**config.mk**
```make
export PLATFORM = ihp-sg13g2
export DESIGN_NAME = artemis_mcb_port_ctrl
export DESIGN_NICKNAME = d
export VERILOG_FILES = /design/src/rtl/artemis_mcb_pkg.sv /design/src/rtl/artemis_mcb_port_ctrl_burst_calc.sv /design/src/rtl/artemis_mcb_port_ctrl.sv
export SDC_FILE = /design/constraint.sdc
export NUM_CORES = 1
export LEC_CHECK = 0
export BUFFER_PORTS_ARGS = -buffer_cell sg13g2_buf_2
export CAP_MARGIN = 20
export CORE_AREA = 24 24 176 179
export CTS_CLUSTER_DIAMETER = 150
export DETAILED_ROUTE_END_ITERATION = 8
export DIE_AREA = 0 0 200 203
export PLACE_DENSITY = 0.79
export SKIP_LAST_GASP = 1
export SLEW_MARGIN = 20
export SYNTH_ARGS = -nofsm -noshare
export SYNTH_HDL_FRONTEND = slang
export SYNTH_SLANG_ARGS = --single-unit
export TNS_END_PERCENT = 20
```
**constraint.sdc**
```tcl
create_clock -name clk -period 1.6 [get_ports clk]
set_clock_uncertainty 0.05 [all_clocks]
set_input_delay 0.08 -clock clk [delete_from_list [all_inputs] [get_ports clk]]
set_output_delay 0.08 -clock clk [all_outputs]
set_load 0.01 [all_outputs]
```
**src/rtl/artemis_mcb_pkg.sv**
```systemverilog
// Shared types and constants for the Artemis MCB user-port controller.
// Optional read prefetch is enabled by defining ARTEMIS_MCB_PREFETCH_EN.
package artemis_mcb_pkg;

  localparam logic [2:0] CMD_WRITE    = 3'b000;
  localparam logic [2:0] CMD_READ     = 3'b001;
  localparam logic [2:0] CMD_WRITE_PC = 3'b010;
  localparam logic [2:0] CMD_READ_PC  = 3'b011;
  localparam logic [2:0] CMD_REFRESH  = 3'b100;

  localparam int unsigned MCB_FIFO_DEPTH = 64;
  localparam int unsigned ADDR_W  = 30;
  localparam int unsigned DATA_W  = 32;
  localparam int unsigned MASK_W  = 4;
  localparam int unsigned INSTR_W = 3;
  localparam int unsigned BL_W    = 6;
  localparam int unsigned CNT_W   = 7;
  localparam int unsigned SUM_W   = CNT_W + 1;

  typedef enum logic [2:0] {
    IDLE,
    WR_FILL,
    WR_CMD,
    RD_CMD,
    RD_DRAIN,
    FINISH,
    ERR
  } state_e;

  typedef struct packed {
    logic [INSTR_W-1:0] instr;
    logic [BL_W-1:0]    bl;
    logic [ADDR_W-1:0]  byte_addr;
  } mcb_cmd_t;

  // MCB encodes burst length as words-1
  function automatic mcb_cmd_t make_cmd(input logic [INSTR_W-1:0] instr,
                                        input logic [CNT_W-1:0]   words,
                                        input logic [ADDR_W-1:0]  byte_addr);
    mcb_cmd_t c;
    c.instr     = instr;
    c.bl        = BL_W'(words - CNT_W'(1));
    c.byte_addr = byte_addr;
    return c;
  endfunction

endpackage

```
**src/rtl/artemis_mcb_port_ctrl_burst_calc.sv**
```systemverilog
// Burst sizing: min(remaining, BURST_MAX) plus the address/remaining after that burst.
module artemis_mcb_burst_calc
  import artemis_mcb_pkg::*;
#(
  parameter int unsigned BURST_MAX = 32,
  parameter int unsigned LEN_W     = 24
) (
  input  logic [LEN_W-1:0]  remaining,
  input  logic [ADDR_W-1:0] addr,
  output logic [CNT_W-1:0]  burst,
  output logic [ADDR_W-1:0] next_addr,
  output logic [LEN_W-1:0]  next_remaining
);

  always_comb begin
    burst          = (remaining < LEN_W'(BURST_MAX)) ? CNT_W'(remaining) : CNT_W'(BURST_MAX);
    next_addr      = addr + (ADDR_W'(burst) << 2);
    next_remaining = remaining - LEN_W'(burst);
  end

endmodule

```
**src/rtl/artemis_mcb_port_ctrl.sv**
```systemverilog
// Upstream driver for one Artemis DDR3 MCB user port: splits word transfers into bursts.
// Define ARTEMIS_MCB_PREFETCH_EN to allow a second read burst in flight while draining.
module artemis_mcb_port_ctrl
  import artemis_mcb_pkg::*;
#(
  parameter int unsigned BURST_MAX = 32,
  parameter int unsigned LEN_W     = 24
) (
  input  logic                clk,
  input  logic                rst_n,
  input  logic                calibration_done,
  input  logic                req_wr,
  input  logic                req_rd,
  input  logic [ADDR_W-1:0]   req_addr,
  input  logic [LEN_W-1:0]    req_len,
  output logic                req_ready,
  output logic                busy,
  output logic                done,
  output logic                error,
  input  logic [DATA_W-1:0]   wr_data,
  input  logic [MASK_W-1:0]   wr_mask,
  input  logic                wr_valid,
  output logic                wr_ready,
  output logic [DATA_W-1:0]   rd_data,
  output logic                rd_valid,
  input  logic                rd_ready,
  output logic                p_cmd_en,
  output logic [INSTR_W-1:0]  p_cmd_instr,
  output logic [BL_W-1:0]     p_cmd_bl,
  output logic [ADDR_W-1:0]   p_cmd_byte_addr,
  input  logic                p_cmd_full,
  output logic                p_wr_en,
  output logic [MASK_W-1:0]   p_wr_mask,
  output logic [DATA_W-1:0]   p_wr_data,
  input  logic                p_wr_full,
  input  logic                p_wr_underrun,
  input  logic                p_wr_error,
  output logic                p_rd_en,
  input  logic [DATA_W-1:0]   p_rd_data,
  input  logic                p_rd_empty,
  input  logic                p_rd_overflow,
  input  logic                p_rd_error
);

  state_e              state, state_d;
  logic [ADDR_W-1:0]   addr, addr_d, next_addr;
  logic [LEN_W-1:0]    remaining, remaining_d, next_remaining;
  logic [CNT_W-1:0]    count, count_d, burst;
  logic                accept_c, fault_c;
  mcb_cmd_t            cmd_c;

  artemis_mcb_burst_calc #(
    .BURST_MAX (BURST_MAX),
    .LEN_W     (LEN_W)
  ) u_burst_calc (
    .remaining      (remaining),
    .addr           (addr),
    .burst          (burst),
    .next_addr      (next_addr),
    .next_remaining (next_remaining)
  );

  // Next state, datapath updates and the handshake-coupled MCB/user strobes
  always_comb begin
    state_d     = state;
    addr_d      = addr;
    remaining_d = remaining;
    count_d     = count;
    cmd_c       = '0;
    p_cmd_en    = 1'b0;
    p_wr_en     = 1'b0;
    p_wr_mask   = '0;
    p_wr_data   = '0;
    p_rd_en     = 1'b0;
    wr_ready    = 1'b0;
    rd_valid    = 1'b0;
    rd_data     = '0;
    req_ready   = (state == IDLE) && calibration_done;
    accept_c    = req_ready && (req_wr || req_rd);
    fault_c     = (state inside {WR_FILL, WR_CMD, RD_CMD, RD_DRAIN}) &&
                  (p_wr_underrun || p_wr_error || p_rd_overflow || p_rd_error ||
                   !calibration_done);

    case (state)
      IDLE: begin
        if (accept_c) begin
          addr_d      = req_addr;
          remaining_d = req_len;
          count_d     = '0;
          if (req_len == '0 || req_addr[1:0] != 2'b00) state_d = ERR;
          else if (req_wr)                             state_d = WR_FILL;
          else                                         state_d = RD_CMD;
        end
      end
      WR_FILL: begin
        wr_ready = !p_wr_full;
        if (wr_valid && !p_wr_full) begin
          p_wr_en   = 1'b1;
          p_wr_data = wr_data;
          p_wr_mask = wr_mask;
          count_d   = count + CNT_W'(1);
          if (count_d == burst) begin
            count_d = '0;
            state_d = WR_CMD;
          end
        end
      end
      WR_CMD: begin
        if (!p_cmd_full) begin
          p_cmd_en    = 1'b1;
          cmd_c       = make_cmd(CMD_WRITE, burst, addr);
          addr_d      = next_addr;
          remaining_d = next_remaining;
          state_d     = (next_remaining != '0) ? WR_FILL : FINISH;
        end
      end
      RD_CMD: begin
        if (!p_cmd_full) begin
          p_cmd_en    = 1'b1;
          cmd_c       = make_cmd(CMD_READ, burst, addr);
          addr_d      = next_addr;
          remaining_d = next_remaining;
          count_d     = count + burst;
          state_d     = RD_DRAIN;
        end
      end
      RD_DRAIN: begin
        rd_valid = !p_rd_empty;
        rd_data  = p_rd_data;
        p_rd_en  = !p_rd_empty && rd_ready;
`ifdef ARTEMIS_MCB_PREFETCH_EN
        // count holds words commanded but not yet popped
        if (remaining != '0 && !p_cmd_full &&
            (SUM_W'(count) + SUM_W'(burst)) <= SUM_W'(MCB_FIFO_DEPTH)) begin
          p_cmd_en    = 1'b1;
          cmd_c       = make_cmd(CMD_READ, burst, addr);
          addr_d      = next_addr;
          remaining_d = next_remaining;
          count_d     = count + burst;
        end
        if (p_rd_en) count_d = count_d - CNT_W'(1);
        if (count_d == '0) state_d = (remaining_d != '0) ? RD_CMD : FINISH;
`else
        if (p_rd_en) begin
          count_d = count - CNT_W'(1);
          if (count_d == '0) state_d = (remaining != '0) ? RD_CMD : FINISH;
        end
`endif
      end
      FINISH:  state_d = IDLE;
      ERR:     state_d = IDLE;
      default: state_d = IDLE;
    endcase

    // Any MCB fault or calibration loss aborts with every strobe withdrawn
    if (fault_c) begin
      state_d  = ERR;
      cmd_c    = '0;
      p_cmd_en = 1'b0;
      p_wr_en  = 1'b0;
      p_rd_en  = 1'b0;
      wr_ready = 1'b0;
      rd_valid = 1'b0;
    end

    p_cmd_instr     = cmd_c.instr;
    p_cmd_bl        = cmd_c.bl;
    p_cmd_byte_addr = cmd_c.byte_addr;
  end

  always_ff @(posedge clk or negedge rst_n) begin
    if (!rst_n) begin
      state     <= IDLE;
      addr      <= '0;
      remaining <= '0;
      count     <= '0;
      busy      <= 1'b0;
      done      <= 1'b0;
      error     <= 1'b0;
    end else begin
      state     <= state_d;
      addr      <= addr_d;
      remaining <= remaining_d;
      count     <= count_d;
      busy      <= state_d inside {WR_FILL, WR_CMD, RD_CMD, RD_DRAIN};
      done      <= state_d inside {FINISH, ERR};
      if (state_d == ERR) error <= 1'b1;
      else if (accept_c)  error <= 1'b0;
    end
  end

endmodule

```
# --- After elaboration in Yosys (flattened, before gate mapping) ---
# Cells that the tools add are included.
word_totals:
  ff_bits: 67
  input_bits: 136
  output_inout_bits: 116
  elab_cells: 108
classes:
  addsub: 6
  magnitude_cmp: 1
  eq_ne: 16
  n_mux: 49
  reduce_logical: 29
op_table:
  columns: ["cell", "count"]
  rows:
  - ["$mux W32", 3]
  - ["$pmux W37 S2", 1]
  - ["$mux W30", 2]
  - ["$pmux W30 S2", 1]
  - ["$mux W24", 2]
  - ["$pmux W24 S2", 1]
  - ["$reduce_bool A24 Y1", 2]
  - ["$mux W7", 6]
  - ["$mux W39", 1]
  - ["$mux W37", 1]
  - ["$mux W36", 1]
  - ["$mux W3", 11]
  - ["$add A30 B9 Y30", 1]
  - ["$pmux W7 S4", 1]
  - ["$logic_not A24 Y1", 1]
  - ["$lt A24 B6 Y1 const B", 1]
  - ["$sub A24 B7 Y24", 1]
  - ["$pmux W3 S5", 1]
  - ["$mux W1", 14]
  - ["$eq A3 B2 Y1 const B", 4]
  - ["$eq A3 B3 Y1 const B", 4]
  - ["$reduce_bool A4 Y1", 3]
  - ["$mux W4", 2]
  - ["$reduce_bool A2 Y1", 4]
  - ["17 further kinds", 32]

# --- Longest topological paths before layout ---
# Gate-level depths: netlist of run 1.
depth:
  word_depth: 10
  depth_mapped: 11
  depth_no_buf: 7

# --- Modules after synthesis ---
# Synthesis of run 1 repeated with hierarchy kept, for this count alone.
hier_totals:
  hier_cells: 762
  area_unflattened_um2: 11158.3
modules_own_cells:
  columns: ["mod", "instances", "cells_per_inst", "area_per_inst_um2", "seq_area_each_um2"]
  rows:
  - ["artemis_mcb_port_ctrl", 1, 567, 9066.3, 3282.2]
  - ["artemis_mcb_burst_calc", 1, 195, 2091.9, 0.0]

# --- Worst setup path before layout of run 1 ---
# OpenSTA, ideal clock, no wires.
synth_path:
  kind: "reg-to-reg"
  from: "reg remaining[17]"
  to: "reg count[4]"
  setup_ns: 0.126
  arrival_time_ns: 1.464
  t_required_ns: 1.424
  setup_slack_ns: -0.040
  path_stages_with_launch: 11
  path_buffers: 3
  period_less_slack_ns: 1.640
  path_cell_list: "dfrbpq_1 buf_4 nor4_1 and4_1 buf_4 nand4_1 and4_1 or3_2 buf_8 a221oi_1 nor4_2"
synth_via:
  elab_chain_len: 6
  word_cells_on_any_way: 8
  classes_between: "add/sub (1); order compare (1); eq/ne (1); mux (5)"
synth_rtl:
  columns: ["item", "line", "text"]
  rows:
  - ["start: declaration", "artemis_mcb_port_ctrl.sv:47", "logic [LEN_W-1:0] remaining, remaining_d, next_remaining;"]
  - ["start signal: assignment", "artemis_mcb_port_ctrl.sv:183", "remaining <= remaining_d;"]
  - ["$lt A24 B6 Y1 (*)", "artemis_mcb_port_ctrl_burst_calc.sv:16", "burst = (remaining < LEN_W'(BURST_MAX)) ? CNT_W'(remaining) : CNT_W'(BURST_MAX);"]
  - ["$mux W7 (*)", "artemis_mcb_port_ctrl_burst_calc.sv:16", null]
  - ["branches (longest 3 deep; another with $add A7 B7 Y7)", null, null]
  - ["$pmux W7 S4 (*)", "artemis_mcb_port_ctrl.sv:84", "case (state)"]
  - ["end signal: assignment", "artemis_mcb_port_ctrl.sv:184", "count <= count_d;"]
  - ["end: declaration", "artemis_mcb_port_ctrl.sv:48", "logic [CNT_W-1:0] count, count_d, burst;"]
# Mark *: on every way between the ends. The select of a mux whose other input is x is not followed.
# A chain may end at the register's enable or synchronous reset.

# --- Worst setup path after layout of run 1 ---
layout_path:
  from: "reg remaining[23]"
  to: "reg done"
layout_via:
  elab_chain_len: 10
  word_cells_on_any_way: 18
  classes_between: "add/sub (1); order compare (1); eq/ne (3); mux (10); reduce/logical (3)"
layout_rtl:
  columns: ["item", "line", "text"]
  rows:
  - ["$lt A24 B6 Y1", "artemis_mcb_port_ctrl_burst_calc.sv:16", null]
  - ["$mux W7", "artemis_mcb_port_ctrl_burst_calc.sv:16", null]
  - ["$sub A24 B7 Y24", "artemis_mcb_port_ctrl_burst_calc.sv:18", "next_remaining = remaining - LEN_W'(burst);"]
  - ["$reduce_bool A24 Y1", "artemis_mcb_port_ctrl.sv:114", "state_d = (next_remaining != '0) ? WR_FILL : FINISH;"]
  - ["$mux W3", "artemis_mcb_port_ctrl.sv:114", null]
  - ["$mux W3", "artemis_mcb_port_ctrl.sv:109", "if (!p_cmd_full) begin"]
  - ["$pmux W3 S5 (*)", "artemis_mcb_port_ctrl.sv:84", null]
  - ["$mux W3 (*)", "artemis_mcb_port_ctrl.sv:156", "if (fault_c) begin"]
  - ["$eq A3 B3 Y1", "artemis_mcb_port_ctrl.sv:186", "done <= state_d inside {FINISH, ERR};"]
  - ["$reduce_bool A2 Y1 (*)", "artemis_mcb_port_ctrl.sv:186", null]
  - ["end signal: assignment", "artemis_mcb_port_ctrl.sv:186", null]
  - ["end: declaration", "artemis_mcb_port_ctrl.sv:18", "output logic done,"]
# Mark *: on every way between the ends. The rest lies on a longest branch, timed or not.

==> metrics.log, run 1 <==
[metrics] buffer depth of the longest clock path: 2
[metrics] setup repair after global routing missed its margin: true
[metrics] remaining number of nets flagged by the antenna check after routing: 0
[metrics] most frequent cells after synthesis: 113 x and2_1, 89 x o21ai_1, 67 x dfrbpq_1
[metrics] Period minus WS final: 1.71 ns
[metrics] worst path arrival time: 1.83 ns
[metrics] number of antenna diodes: 0
[metrics] height of the chip: 203 um
[metrics] number of DRC violations after detailed-routing iteration 0: 753
[metrics] maximum clock frequency: 0.585 GHz
[metrics] launch point of the worst reg-to-reg path: remaining[23]$_DFFE_PN0P_
[metrics] destination of the worst register-to-register timing path: done$_DFF_PN0_
[metrics] type of the setup path with the least slack: register to register
[metrics] Syn Area/Cell: 12.6 um2
[metrics] H-tree levels: 4
[metrics] routed via count divided by cell count: 6.31
[metrics] clock-pin slew of the registers on the worst-case setup and hold paths: 0.03 ns
[metrics] Critical path origin: remaining[23]$_DFFE_PN0P_
[metrics] hold violation count in the final report: 0
[metrics] maximum resistive drop on vdd: 16.0 mV
[metrics] number of clock sinks: 67
[metrics] result of the run: finished with violations
[metrics] initial antenna violation count: 0
[metrics] vias after detailed routing: 8278
[metrics] sequence of cells on the critical path: nor4_2 > nand4_1 > buf_4 > buf_2 > o21ai_1 > nand4_1 > a21o_1 > a22oi_1 > nand2b_1
[metrics] overall die width: 200 um
[metrics] post-synthesis cell type with the largest combined area: dfrbpq_1
[metrics] Primary FF master, synth: dfrbpq_1
[metrics] Finished Cell Area: 15800 um2
[metrics] endpoint of the worst hold path: addr[16]$_DFFE_PN0P_
[metrics] net total in the final layout: 1436
[metrics] crit end category: register
[metrics] period utilization: 107%
[metrics] biggest fanout along the worst timing path: 5
[metrics] TAP cells: 0
[metrics] classification of the worst-slack hold path: input port to register
[metrics] detail-routed net length per standard cell: 28.7 um
[metrics] cts bufs inserted: 17
[metrics] Max-slew headroom: 84.8%
[metrics] most congested layer reported by global routing: Metal2
[metrics] area fraction of the dominant cell type after synthesis: 30.1%
[metrics] failing checks: fanout limit, setup timing
[metrics] pin count of the biggest net entering global routing: 17
[metrics] Worst R2R Setup Slack: -0.11 ns
[metrics] Netlist Area Pre-Place: 10900 um2
[metrics] library cell contributing the largest single delay on the critical path: nand4_1
[metrics] wire length of the first global-routing pass: 55000 um
[metrics] Max Cap Viol: 0
[metrics] number of buffers and inverters on the critical path: 2
[metrics] Hold Path Depth: 3
[metrics] Metal2 layer wirelength in the final routing: 18100 um
[metrics] data required time at the worst endpoint: 1.73 ns
[metrics] Synth warnings: 1
[metrics] GP Congestion: 0.627
[metrics] portion of the post-synthesis area used by sequential elements: 30.1%
[metrics] DRC violations left: 0
[metrics] Metal4 Track Usage GR: 0.997%
[metrics] largest stage delay on the critical path: 0.21 ns
[metrics] largest delay contributor family on the critical path: simple AND/OR/NAND/NOR gates
[metrics] total of flip-flops plus latches after synthesis: 67
[metrics] area of the die: 40600 um2
[metrics] Top Ports: 252
[metrics] number of pins exceeding their max-slew limit in the final report: 0
[metrics] post-synthesis cell type count: 36
[metrics] aggregate global routing overflow: 0
[metrics] cell area reported after detailed placement: 13900 um2
[metrics] detailed-placement wirelength estimate: 29200 um
[metrics] dominant cell type by count on the critical path: nand4_1
[metrics] Layout area overhead: 44.5%
[metrics] fraction of final layout cells sized beyond drive strength 1: 27.0%
[metrics] Metal3 WL post-DR: 16200 um
[metrics] CTS tree: done
[metrics] Metal2 track demand over resource: 29.4%
[metrics] worst slack, placed: -0.0920 ns
[metrics] final wirelength: 37700 um
[metrics] global routing usage on Metal3: 17.9%
[metrics] global router's overall resource usage: 11.8%
[metrics] start point of the worst hold path: req_addr[16]
[metrics] clock root buffer: buf_8
[metrics] number of global-route vias before repair: 7637
[metrics] final cell utilization of the core: 68.8%
[metrics] count of buffers from port buffering: 249
[metrics] worst path setup slack after routing: -0.108 ns
[metrics] Metal4 WL post-DR: 3310 um
[metrics] count of endpoints failing setup in the final report: 25
[metrics] cell with the most instances after synthesis: and2_1
[metrics] r2r worst-path depth: 9
[metrics] transition time at the pin with the least slew margin: 0.382 ns
[metrics] kind of launch point of the worst setup path: register
[metrics] number of instances in the synthesized netlist: 868
[metrics] clock insertion delay at the later pin of the skew report: 0.30 ns
[metrics] core region area: 22900 um2
[metrics] power per unit of standard cell area: 659 nW/um2
[metrics] pins over their fanout limit: 1
[metrics] initial core utilization: 47.6%
[metrics] dominant cells by area after synthesis: dfrbpq_1 30%, and2_1 9.4%, o21ai_1 7.4%
[metrics] number of core rows: 40
[metrics] detailed-routing iteration count for the pre-antenna-repair pass: 5
[metrics] standby leakage power: 575 nW
==> state kept, by name, summed over array words and instances (netlist names) <==
signal and cells:
busy 1, addr 30, count 7, done 1, remaining 24, error 1
state 3
==> area by class of cell <==
| cell class | count | area (um2) |
|---|---|---|
| inverter | 42 | 236 |
| clock buffer | 17 | 749 |
| multi-input combinational | 663 | 6690 |
| fill | 1104 | 7160 |
| tie | 2 | 14.5 |
| timing repair buffer | 507 | 4730 |
| sequential | 67 | 3290 |
| clock inverter | 13 | 70.8 |
==> layout by cell type (no fill, tap or decap), drive strengths merged, types with 6 or more instances in the layout <==
cell	instances
a22oi	37
or2	12
nor4	28
nand3b	8
o21ai	89
nand3	27
nand2b	17
or3	7
a221oi	23
buf	481
nor2b	9
nor3	39
nand4	29
nor2	66
and2	113
and4	16
inv	55
and3	16
a21oi	42
dlygate4sd3	43
xnor2	10
xor2	6
nand2	47
a21o	14
dfrbpq	67
==> where the power goes <==
| group | total (W) | internal [W] | switching (W) |
|---|---|---|---|
| sequential | 0.00366 | 0.00324 | 0.000429 |
| combinational | 0.00458 | 0.00191 | 0.00267 |
| clock | 0.00216 | 0.00152 | 0.000637 |
==> cell families (layout without fill, tap and decap cells) <==
logic type             Yosys count  count (layout)  share of synthesized area (%)
multiplexers                     4               4                          0.665
other                            1               2                         0.0665
AO/OA/AOI/OAI                  205             205                           19.3
XOR/XNOR                        16              16                           2.13
AND/OR/NAND/NOR                438             438                           38.0
flip-flops                      67              67                           30.1
buffers and inverters          137             579                           9.86
==> stage by stage <==
step / TNS, ns / instances / hold slack [ns] / total power, W
after global placement: -0.225 / 1212 / 0.217 / 0.00776
after CTS: -0.490 / 1292 / 0.00115 / 0.0102
after global routing: -7.66 / 1311 / 0.00400 / 0.0110
final: -1.20 / 1311 / 0.0114 / 0.0104
after floorplan: 0 / 869 / 0.127 / 0.00638
after detailed placement: -0.646 / 1212 / 0.215 / 0.00785
==> how the worst max path moves through the flow <==
| stage | endpoint | depth (start not counted) |
|---|---|---|
| 2_1_floorplan | count[4]$_DFFE_PN0P_ | 9 |
| 3_3_place_gp | done$_DFF_PN0_ | 8 |
| 3_5_place_dp | busy$_DFF_PN0_ | 8 |
| 4_1_cts | addr[22]$_DFFE_PN0P_ | 10 |
| 5_1_grt | busy$_DFF_PN0_ | 9 |
| 6_report | done$_DFF_PN0_ | 9 |
==> worst register-to-register path, stage delays in order (launching register included) <==
cell and delay [ns]:
dfrbpq_2 0.18, nor4_2 0.19, nand4_1 0.19, buf_4 0.13, buf_2 0.09, o21ai_1 0.17, nand4_1 0.21, a21o_1 0.16
a22oi_1 0.11, nand2b_1 0.10
==> metal layers <==
metal / vias to the layer above / part of all wire, %
Metal1: 3980 / -
Metal2: 3793 / 48
Metal3: 495 / 43
Metal4: 10 / 8.8
Metal5: - / 0.18
==> what timing repair did <==
item                                    CTS  global route
gates resized for setup                  17            33
hold buffers                             43             0
setup buffers                             7            19
endpoints found under the setup margin   96           138
pin swaps                                 5            25
endpoints found under the hold margin    45             0
No activity file was read; power rests on OpenSTA's default activity.
==> run 2: changes to the inputs <==
CORE_AREA = 24 24 178 181   (was 24 24 176 179)
DIE_AREA = 0 0 202 205   (was 0 0 200 203)
SYNTH_HIERARCHICAL = 1   (was not set)
==> metrics.log, run 2 <==
[metrics] cell with the most instances after synthesis: and2_1
[metrics] number of clock sinks: 67 (unchanged)
[metrics] final wirelength: 34200 um (-9.3%)
[metrics] routed via count divided by cell count: 5.88 (-6.9%)
[metrics] global router's overall resource usage: 10.5% (-1.2 points)
[metrics] vias after detailed routing: 7052 (-15%)
[metrics] area of the die: 41400 um2 (+2.0%)
[metrics] maximum resistive drop on vdd: 10.0 mV (-37%)
[metrics] data required time at the worst endpoint: 1.72 ns (about the same)
[metrics] Placed Instances: 1150 (-5.1%)
[metrics] setup repair after global routing missed its margin: true
[metrics] transition time at the pin with the least slew margin: 0.250 ns (-0.132 ns)
[metrics] fraction of final layout cells sized beyond drive strength 1: 29.9% (+2.9 points)
[metrics] number of DRC violations after detailed-routing iteration 0: 489 (-35%)
[metrics] post-layout power: 0.0115 W (+10%)
[metrics] clock-pin slew of the registers on the worst-case setup and hold paths: 0.03 ns (about the same)
[metrics] most frequent standard cell in the layout excluding fill and tap cells: buf_2
[metrics] Metal4 WL post-DR: 1930 um (-42%)
[metrics] net total in the final layout: 1324 (-7.8%)
[metrics] total of flip-flops plus latches after synthesis: 67 (unchanged)
[metrics] leading cell types in the layout, fill and taps excluded: 276 x buf_2, 174 x buf_1, 126 x and2_1
[metrics] buffer depth of the longest clock path: 2 (unchanged)
[metrics] worst path setup slack after routing: -0.551 ns (-0.443 ns)
[metrics] DRC violations left: 0 (unchanged)
[metrics] area of the multi-input gates: 7280 um2 (+8.8%)
[metrics] failing checks: fanout limit, setup timing
[metrics] number of core rows: 40 (unchanged)
[metrics] TAP cells: 0 (unchanged)
[metrics] hold violation count in the final report: 0 (unchanged)
[metrics] remaining number of nets flagged by the antenna check after routing: 0 (unchanged)
[metrics] power per unit of standard cell area: 728 nW/um2 (+10%)
[metrics] Max-slew headroom: 90.0% (+5.3 points)
[metrics] pins over their fanout limit: 1 (unchanged)
[metrics] type of the setup path with the least slack: register to register
[metrics] Max Cap Viol: 0 (unchanged)
[metrics] Synth warnings: 4 (+3)
[metrics] number of instances in the synthesized netlist: 762 (-12%)
[metrics] kind of launch point of the worst setup path: register
[metrics] Syn Area/Cell: 14.6 um2 (+16%)
[metrics] largest registers: addr x30, remaining x24, count x7
[metrics] number of fillers in the final layout: 1102 (-0.18%)
[metrics] detailed-routing iteration count for the pre-antenna-repair pass: 5 (unchanged)
[metrics] flip-flop count of the largest register after layout: 30 (unchanged)
[metrics] aggregate global routing overflow: 0 (unchanged)
[metrics] Seq. cell area: 3290 um2 (unchanged)
[metrics] Layout area overhead: 41.4%
[metrics] result of the run: finished with violations
[metrics] final standard cell count with taps included and fillers excluded: 1199 (-8.5%)
[metrics] Top Ports: 252 (unchanged)
[metrics] clock root buffer: buf_8
[metrics] detailed-placement wirelength estimate: 27800 um (-4.7%)
[metrics] maximum clock frequency: 0.465 GHz (-21%)
[metrics] pin count of the biggest net entering global routing: 17 (unchanged)
[metrics] wire length of the first global-routing pass: 50100 um (-8.9%)
[metrics] number of pins exceeding their max-slew limit in the final report: 0 (unchanged)
[metrics] core region area: 23200 um2 (+1.3%)
[metrics] most frequent cells after synthesis: 129 x and2_1, 114 x mux2_1, 67 x dfrbpq_1
[metrics] cts bufs inserted: 17 (unchanged)
[metrics] Primary FF master, synth: dfrbpq_1
[metrics] post-synthesis cell type count: 37 (+2.8%)
[metrics] biggest fanout along the worst timing path: 3 (-2)
[metrics] initial core utilization: 48.0% (+0.44 points)
[metrics] Metal3 WL post-DR: 16000 um (-1.0%)
[metrics] worst path arrival time: 2.27 ns (+0.44 ns)
[metrics] H-tree levels: 4 (unchanged)
[metrics] GP Congestion: 0.711 (+13%)
[metrics] portion of the post-synthesis area used by sequential elements: 29.4% (-0.65 points)
[metrics] classification of the worst-slack hold path: input port to register
[metrics] Reg with most FFs: addr
[metrics] number of global-route vias before repair: 6849 (-10%)
[metrics] count of endpoints failing setup in the final report: 129 (+420%)
[metrics] post-synthesis cell type with the largest combined area: dfrbpq_1
[metrics] Metal2 layer wirelength in the final routing: 16200 um (-10%)
[metrics] Period minus WS final: 2.15 ns (+0.443 ns)
[metrics] crit end category: register
[metrics] period utilization: 134% (+28 points)
[metrics] Netlist Area Pre-Place: 11200 um2 (+2.2%)
[metrics] standby leakage power: 601 nW (+4.5%)
[metrics] area fraction of the dominant cell type after synthesis: 29.4% (-0.65 points)
[metrics] detail-routed net length per standard cell: 28.5 um (-0.81%)
[metrics] dominant cells by area after synthesis: dfrbpq_1 29%, mux2_1 19%, and2_1 10%
[metrics] clock insertion delay at the later pin of the skew report: 0.30 ns (about the same)
[metrics] initial antenna violation count: 0 (unchanged)
[metrics] height of the chip: 205 um (+0.99%)
[metrics] number of antenna diodes: 0 (unchanged)
[metrics] overall die width: 202 um (+1.0%)
[metrics] count of buffers from port buffering: 249 (unchanged)
[metrics] CTS tree: done
run 2: metrics by stage:
step	area, um2	util (%)	setup TNS, ns	setup WS, ns	hold slack (ns)
final	15800	67.9	-14.83	-0.551	0.0188
after detailed placement	14400	61.8	-13.47	-0.574	0.262
after floorplan	11300	-	-7.09	-0.704	0.127
after CTS	15400	66.2	-17.05	-0.507	0.00185
after global placement	14400	61.8	-11.07	-0.483	0.257
after global routing	15800	67.9	-31.60	-0.704	0.00225
run 2: cell families after synthesis:
logic type	Yosys count	share of synthesized area (%)
simple gates	347	29.1
mux	114	18.5
compound gates	94	8.47
buf+inv	81	6.94
flops	67	29.4
xor+xnor	57	7.41
other cells	2	0.130
run 2: final cells by class:
cell class,count,share of cell area [%]
timing repair buffer,469,27.0
inverter,18,0.667
clock buffer,17,4.75
sequential,67,20.8
tie,3,0.138
clock inverter,13,0.448
multi-input combinational,612,46.2
run 2: timing repair:
action,4_1_cts,5_1_grt
endpoints found under the setup margin,144,168
pin swaps,19,14
resized for setup,19,51
hold endpoints to repair,5,0
hold buffers,3,0
setup buffers,8,14
run 2: worst max-delay path: stages (launching register included):
cell      delay [ns]
dfrbpq_2        0.18
nor4_2          0.17
nand4_1         0.21
buf_1           0.13
or4_2           0.25
buf_8           0.09
o21ai_1         0.10
nand2_2         0.09
nor4_2          0.14
nand4_1         0.20
o21ai_1         0.14
a22oi_1         0.07
nand3_1         0.08
xor2_1          0.11
run 2: report_power, final:
| part | internal [W] | switching [W] | total [W] |
|---|---|---|---|
| logic | 0.00281 | 0.00262 | 0.00543 |
| clock network | 0.00152 | 0.000650 | 0.00217 |
| registers | 0.00340 | 0.000484 | 0.00388 |
| total | 0.00773 | 0.00375 | 0.0115 |
run 2: path summary, 6_finish.rpt:
| path | slack [ns] | cells past startpoint | end | from |
|---|---|---|---|---|
| max in group asynchronous | 0.63 | 4 | addr[22]$_DFFE_PN0P_ | rst_n |
| setup / recovery | -0.55 | 13 | busy$_DFF_PN0_ | remaining[5]$_DFFE_PN0P_ |
| min in group asynchronous | 0.32 | 2 | remaining[12]$_DFFE_PN0P_ | rst_n |
| setup reg to reg | -0.55 | 13 | busy$_DFF_PN0_ | remaining[5]$_DFFE_PN0P_ |
| hold reg to reg | 0.29 | 2 | error$_DFFE_PN0P_ | error$_DFFE_PN0P_ |
| hold / removal | 0.02 | 4 | state[1]$_DFF_PN0_ | req_wr |
run 2: routing by layer:
layer,global-route usage [%],share of wire [%],up-vias
Metal3,17.4,47,302
Metal5,0,0.056,-
Metal1,-,-,3573
Metal2,24.8,47,3173
Metal4,0.818,5.6,4
==> run 3: changes to the inputs <==
--- a/config.mk
+++ b/config.mk
@@ -6,11 +6,12 @@
 export NUM_CORES = 1
 export LEC_CHECK = 0
+export ABC_AREA = 1
 export BUFFER_PORTS_ARGS = -buffer_cell sg13g2_buf_2
 export CAP_MARGIN = 20
-export CORE_AREA = 24 24 178 181
+export CORE_AREA = 24 24 175 178
 export CTS_CLUSTER_DIAMETER = 150
 export DETAILED_ROUTE_END_ITERATION = 8
-export DIE_AREA = 0 0 202 205
-export PLACE_DENSITY = 0.79
+export DIE_AREA = 0 0 199 202
+export PLACE_DENSITY = 0.78
 export SKIP_LAST_GASP = 1
 export SLEW_MARGIN = 20
==> constraint.sdc (replaced) <==
create_clock -name clk -period 1.6 [get_ports clk]
set_clock_uncertainty 0.05 [all_clocks]
set_input_delay 0.24 -clock clk [delete_from_list [all_inputs] [get_ports clk]]
set_output_delay 0.24 -clock clk [all_outputs]
set_load 0.01 [all_outputs]
==> metrics.log, run 3 <==
[metrics] summed negative setup slack over all endpoints: -41.27 ns (-26.44 ns)
[metrics] Compound-Gate Fraction of Synth Area: 14.4% (+6.0 points)
[metrics] Pint: 0.00706 W (-8.7%)
[metrics] worst slack, placed: -0.878 ns (-0.304 ns)
[metrics] number of instances in the synthesized netlist: 920 (+21%)
[metrics] Top Ports: 252 (unchanged)
[metrics] net total in the final layout: 1548 (+17%)
[metrics] count of buffers from port buffering: 249 (unchanged)
[metrics] clock insertion delay at the later pin of the skew report: 0.30 ns (about the same)
[metrics] worst hold margin: 0.121 ns (+0.102 ns)
[metrics] portion of the post-synthesis area used by sequential elements: 31.3% (+1.9 points)
[metrics] Syn Area/Cell: 11.4 um2 (-22%)
[metrics] type of the setup path with the least slack: register to register
[metrics] standby leakage power: 563 nW (-6.4%)
[metrics] pin count of the biggest net entering global routing: 17 (unchanged)
[metrics] clock root buffer: buf_8
[metrics] crit end category: register
[metrics] pins over their fanout limit: 1 (unchanged)
[metrics] Period minus WS final: 2.62 ns (+0.472 ns)
[metrics] number of DRC violations after detailed-routing iteration 0: 466 (-4.7%)
[metrics] count of endpoints failing setup in the final report: 156 (+21%)
[metrics] period utilization: 164% (+30 points)
[metrics] dominant cells by area after synthesis: dfrbpq_1 31%, nor2_1 9.8%, inv_1 7.0%
[metrics] remaining number of nets flagged by the antenna check after routing: 0 (unchanged)
[metrics] worst path arrival time: 2.75 ns (+0.48 ns)
[metrics] area of the die: 40200 um2 (-2.9%)
[metrics] post-synthesis cell type count: 33 (-11%)
[metrics] cell area reported after detailed placement: 14300 um2 (-0.59%)
[metrics] Switching Share: 36.7% (+4.0 points)
[metrics] detailed-placement wirelength estimate: 27900 um (+0.51%)
[metrics] Reg with most FFs: addr
[metrics] kind of launch point of the worst setup path: register
[metrics] classification of the worst-slack hold path: input port to async pin
[metrics] power per unit of standard cell area: 709 nW/um2 (-2.6%)
[metrics] Primary FF master, synth: dfrbpq_1
[metrics] aggregate global routing overflow: 0 (unchanged)
[metrics] hold violation count in the final report: 0 (unchanged)
[metrics] data required time at the worst endpoint: 1.73 ns (about the same)
[metrics] DRC violations left: 0 (unchanged)
[metrics] flip-flop count of the largest register after layout: 30 (unchanged)
[metrics] detail-routed net length per standard cell: 24.5 um (-14%)
[metrics] maximum resistive drop on vdd: 19.8 mV (+98%)
[metrics] fraction of final layout cells sized beyond drive strength 1: 28.0% (-1.9 points)
[metrics] TAP cells: 0 (unchanged)
[metrics] overall die width: 199 um (-1.5%)
[metrics] clock-pin slew of the registers on the worst-case setup and hold paths: 0.03 ns (about the same)
[metrics] most frequent cells after synthesis: 142 x nor2_1, 135 x inv_1, 97 x nand2_1
[metrics] Metal4 WL post-DR: 2090 um (+8.6%)
[metrics] number of global-route vias before repair: 7411 (+8.2%)
[metrics] multiplexer area fraction after synthesis: 0% (-19 points)
[metrics] initial core utilization: 46.0% (-2.0 points)
[metrics] area fraction of the dominant cell type after synthesis: 31.3% (+1.9 points)
[metrics] switching pwr: 0.00409 W (+9.0%)
[metrics] Max Cap Viol: 0 (unchanged)
[metrics] number of antenna diodes: 0 (unchanged)
[metrics] Netlist Area Pre-Place: 10500 um2 (-6.0%)
[metrics] vias after detailed routing: 7722 (+9.5%)
[metrics] CTS tree: done
[metrics] simple-gate share of the synthesized area: 37.4% (+8.3 points)
[metrics] core region area: 22800 um2 (-1.9%)
[metrics] initial antenna violation count: 0 (unchanged)
[metrics] Clock Power Share: 19.5% (+0.6 points)
[metrics] Flop pwr share: 32.7% (-1.1 points)
[metrics] wire length of the first global-routing pass: 51600 um (+2.9%)
[metrics] buffer depth of the longest clock path: 2 (unchanged)
[metrics] Metal2 layer wirelength in the final routing: 19400 um (+20%)
[metrics] hold buffer count at CTS: 0 (-3)
[metrics] transition time at the pin with the least slew margin: 0.275 ns (+0.0252 ns)
[metrics] failing checks: fanout limit, setup timing
[metrics] cell with the most instances after synthesis: nor2_1
[metrics] post-synthesis cell type with the largest combined area: dfrbpq_1
[metrics] number of fillers in the final layout: 1150 (+4.4%)
[metrics] largest registers: addr x30, remaining x24, count x7
[metrics] final wirelength: 34900 um (+2.0%)
[metrics] total of flip-flops plus latches after synthesis: 67 (unchanged)
[metrics] launch point of the worst reg-to-reg path: remaining[18]$_DFFE_PN0P_
[metrics] Metal3 WL post-DR: 13400 um (-17%)
[metrics] most frequent standard cell in the layout excluding fill and tap cells: buf_2
[metrics] cts bufs inserted: 17 (unchanged)
[metrics] post-synthesis xor/xnor area fraction: 5.95% (-1.5 points)
[metrics] biggest fanout along the worst timing path: 4 (+1)
[metrics] setup repair after global routing missed its margin: true
[metrics] relative contribution of combinational cells to total power: 47.8% (+0.5 points)
[metrics] GP Congestion: 0.654 (-7.9%)
[metrics] Max-slew headroom: 89.0% (-1.0 points)
[metrics] Critical path origin: remaining[18]$_DFFE_PN0P_
[metrics] detailed-routing iteration count for the pre-antenna-repair pass: 5 (unchanged)
[metrics] maximum clock frequency: 0.381 GHz (-18%)
[metrics] global router's overall resource usage: 11.2% (+0.64 points)
[metrics] highest metal layer with signal wires: Metal5
[metrics] H-tree levels: 4 (unchanged)
[metrics] leading cell types in the layout, fill and taps excluded: 270 x buf_2, 225 x buf_1, 139 x inv_1
[metrics] height of the chip: 202 um (-1.5%)
[metrics] Finished Cell Area: 15700 um2 (-0.37%)
[metrics] Layout area overhead: 49.9%
[metrics] combinational family with the most area after synthesis: simple AND/OR/NAND/NOR gates
[metrics] routed via count divided by cell count: 5.43 (-7.7%)
[metrics] number of pins exceeding their max-slew limit in the final report: 0 (unchanged)
[metrics] result of the run: finished with violations
[metrics] number of clock sinks: 67 (unchanged)
[metrics] number of core rows: 40 (unchanged)
[metrics] worst path setup slack after routing: -1.02 ns (-0.472 ns)
[metrics] Synth warnings: 4 (unchanged)
==> run 3: cell count changes after synthesis, moves of 10 or more <==
cell	before	now
a21oi_1	36	80
and2_1	129	7
buf_8	10	0
inv_1	15	135
mux2_1	114	0
nand2_1	32	97
nand2_2	1	13
nand2b_1	14	37
nor2_1	37	142
nor2b_1	8	79
nor3_1	25	11
nor4_1	28	8
o21ai_1	33	68
xor2_1	40	21
==> run 3: timing repair <==
item | in CTS | in global routing
resized for setup | 31 | 52
pin swaps | 33 | 40
endpoints found under the setup margin | 165 | 174
gates cloned | 0 | 0
setup buffers | 34 | 24
==> run 3: power by group through the flow <==
stage          logic, W  clock network, W  registers (W)
2_1_floorplan   0.00306                 0        0.00363
3_3_place_gp    0.00490                 0        0.00361
3_5_place_dp    0.00502                 0        0.00363
4_1_cts         0.00516           0.00218        0.00363
5_1_grt         0.00591           0.00226        0.00371
6_report        0.00533           0.00217        0.00365
==> run 3: logic make-up after synthesis <==
group,count (synthesis)
compound gates,162
simple gates,464
xor+xnor,43
flops,67
other cells,2
buf+inv,182
==> run 3: metal layers <==
| layer | vias to the layer above | track usage [%] |
|---|---|---|
| Metal1 | 3943 | - |
| Metal2 | 3452 | 30.3 |
| Metal3 | 325 | 15.6 |
| Metal4 | 2 | 0.282 |
| Metal5 | - | 0 |
==> run 3: through the flow <==
stage	instances	total power (W)	util [%]
2_1_floorplan	921	0.00669	-
3_3_place_gp	1361	0.00851	62.6
3_5_place_dp	1362	0.00865	62.6
4_1_cts	1423	0.0110	68.0
5_1_grt	1423	0.0119	69.0
6_report	1423	0.0111	69.0
==> run 3: final timing paths <==
| kind | cells after the start | endpoint | slack (ns) |
|---|---|---|---|
| setup / recovery | 23 | addr[26]$_DFFE_PN0P_ | -1.02 |
| hold / removal | 1 | remaining[10]$_DFFE_PN0P_ | 0.12 |
| setup reg to reg | 23 | addr[26]$_DFFE_PN0P_ | -1.02 |
| hold reg to reg | 1 | error$_DFFE_PN0P_ | 0.26 |
| max in group asynchronous | 3 | state[1]$_DFF_PN0_ | 0.90 |
| min in group clk | 4 | addr[27]$_DFFE_PN0P_ | 0.15 |
==> run 3: critical path, stage by stage, from the launching register on <==
cell,delay [ns]
dfrbpq_2,0.19
nor2_2,0.07
nand3_1,0.12
nor2_2,0.13
nand2_2,0.15
nor3_2,0.12
buf_1,0.11
a21oi_2,0.07
nand2_2,0.04
nand3_1,0.09
nand2_2,0.05
nand3_1,0.11
nand2_2,0.06
nand4_1,0.14
nor3_2,0.13
nand4_1,0.12
buf_2,0.12
buf_8,0.08
inv_8,0.02
nand2_2,0.05
nor3_2,0.16
xnor2_1,0.13
o21ai_1,0.08
a21oi_1,0.09
==> run 3: layout make-up <==
type                            count  area [um2]  share of cell area, %
Clock buffer                       17         749                   4.77
Clock inverter                     13        70.8                  0.450
Inverter                          138         791                   5.03
Multi-Input combinational cell    669        6250                   39.8
Sequential cell                    67        3290                   20.9
Tie cell                            3        21.8                  0.139
Timing Repair Buffer              516        4550                   28.9
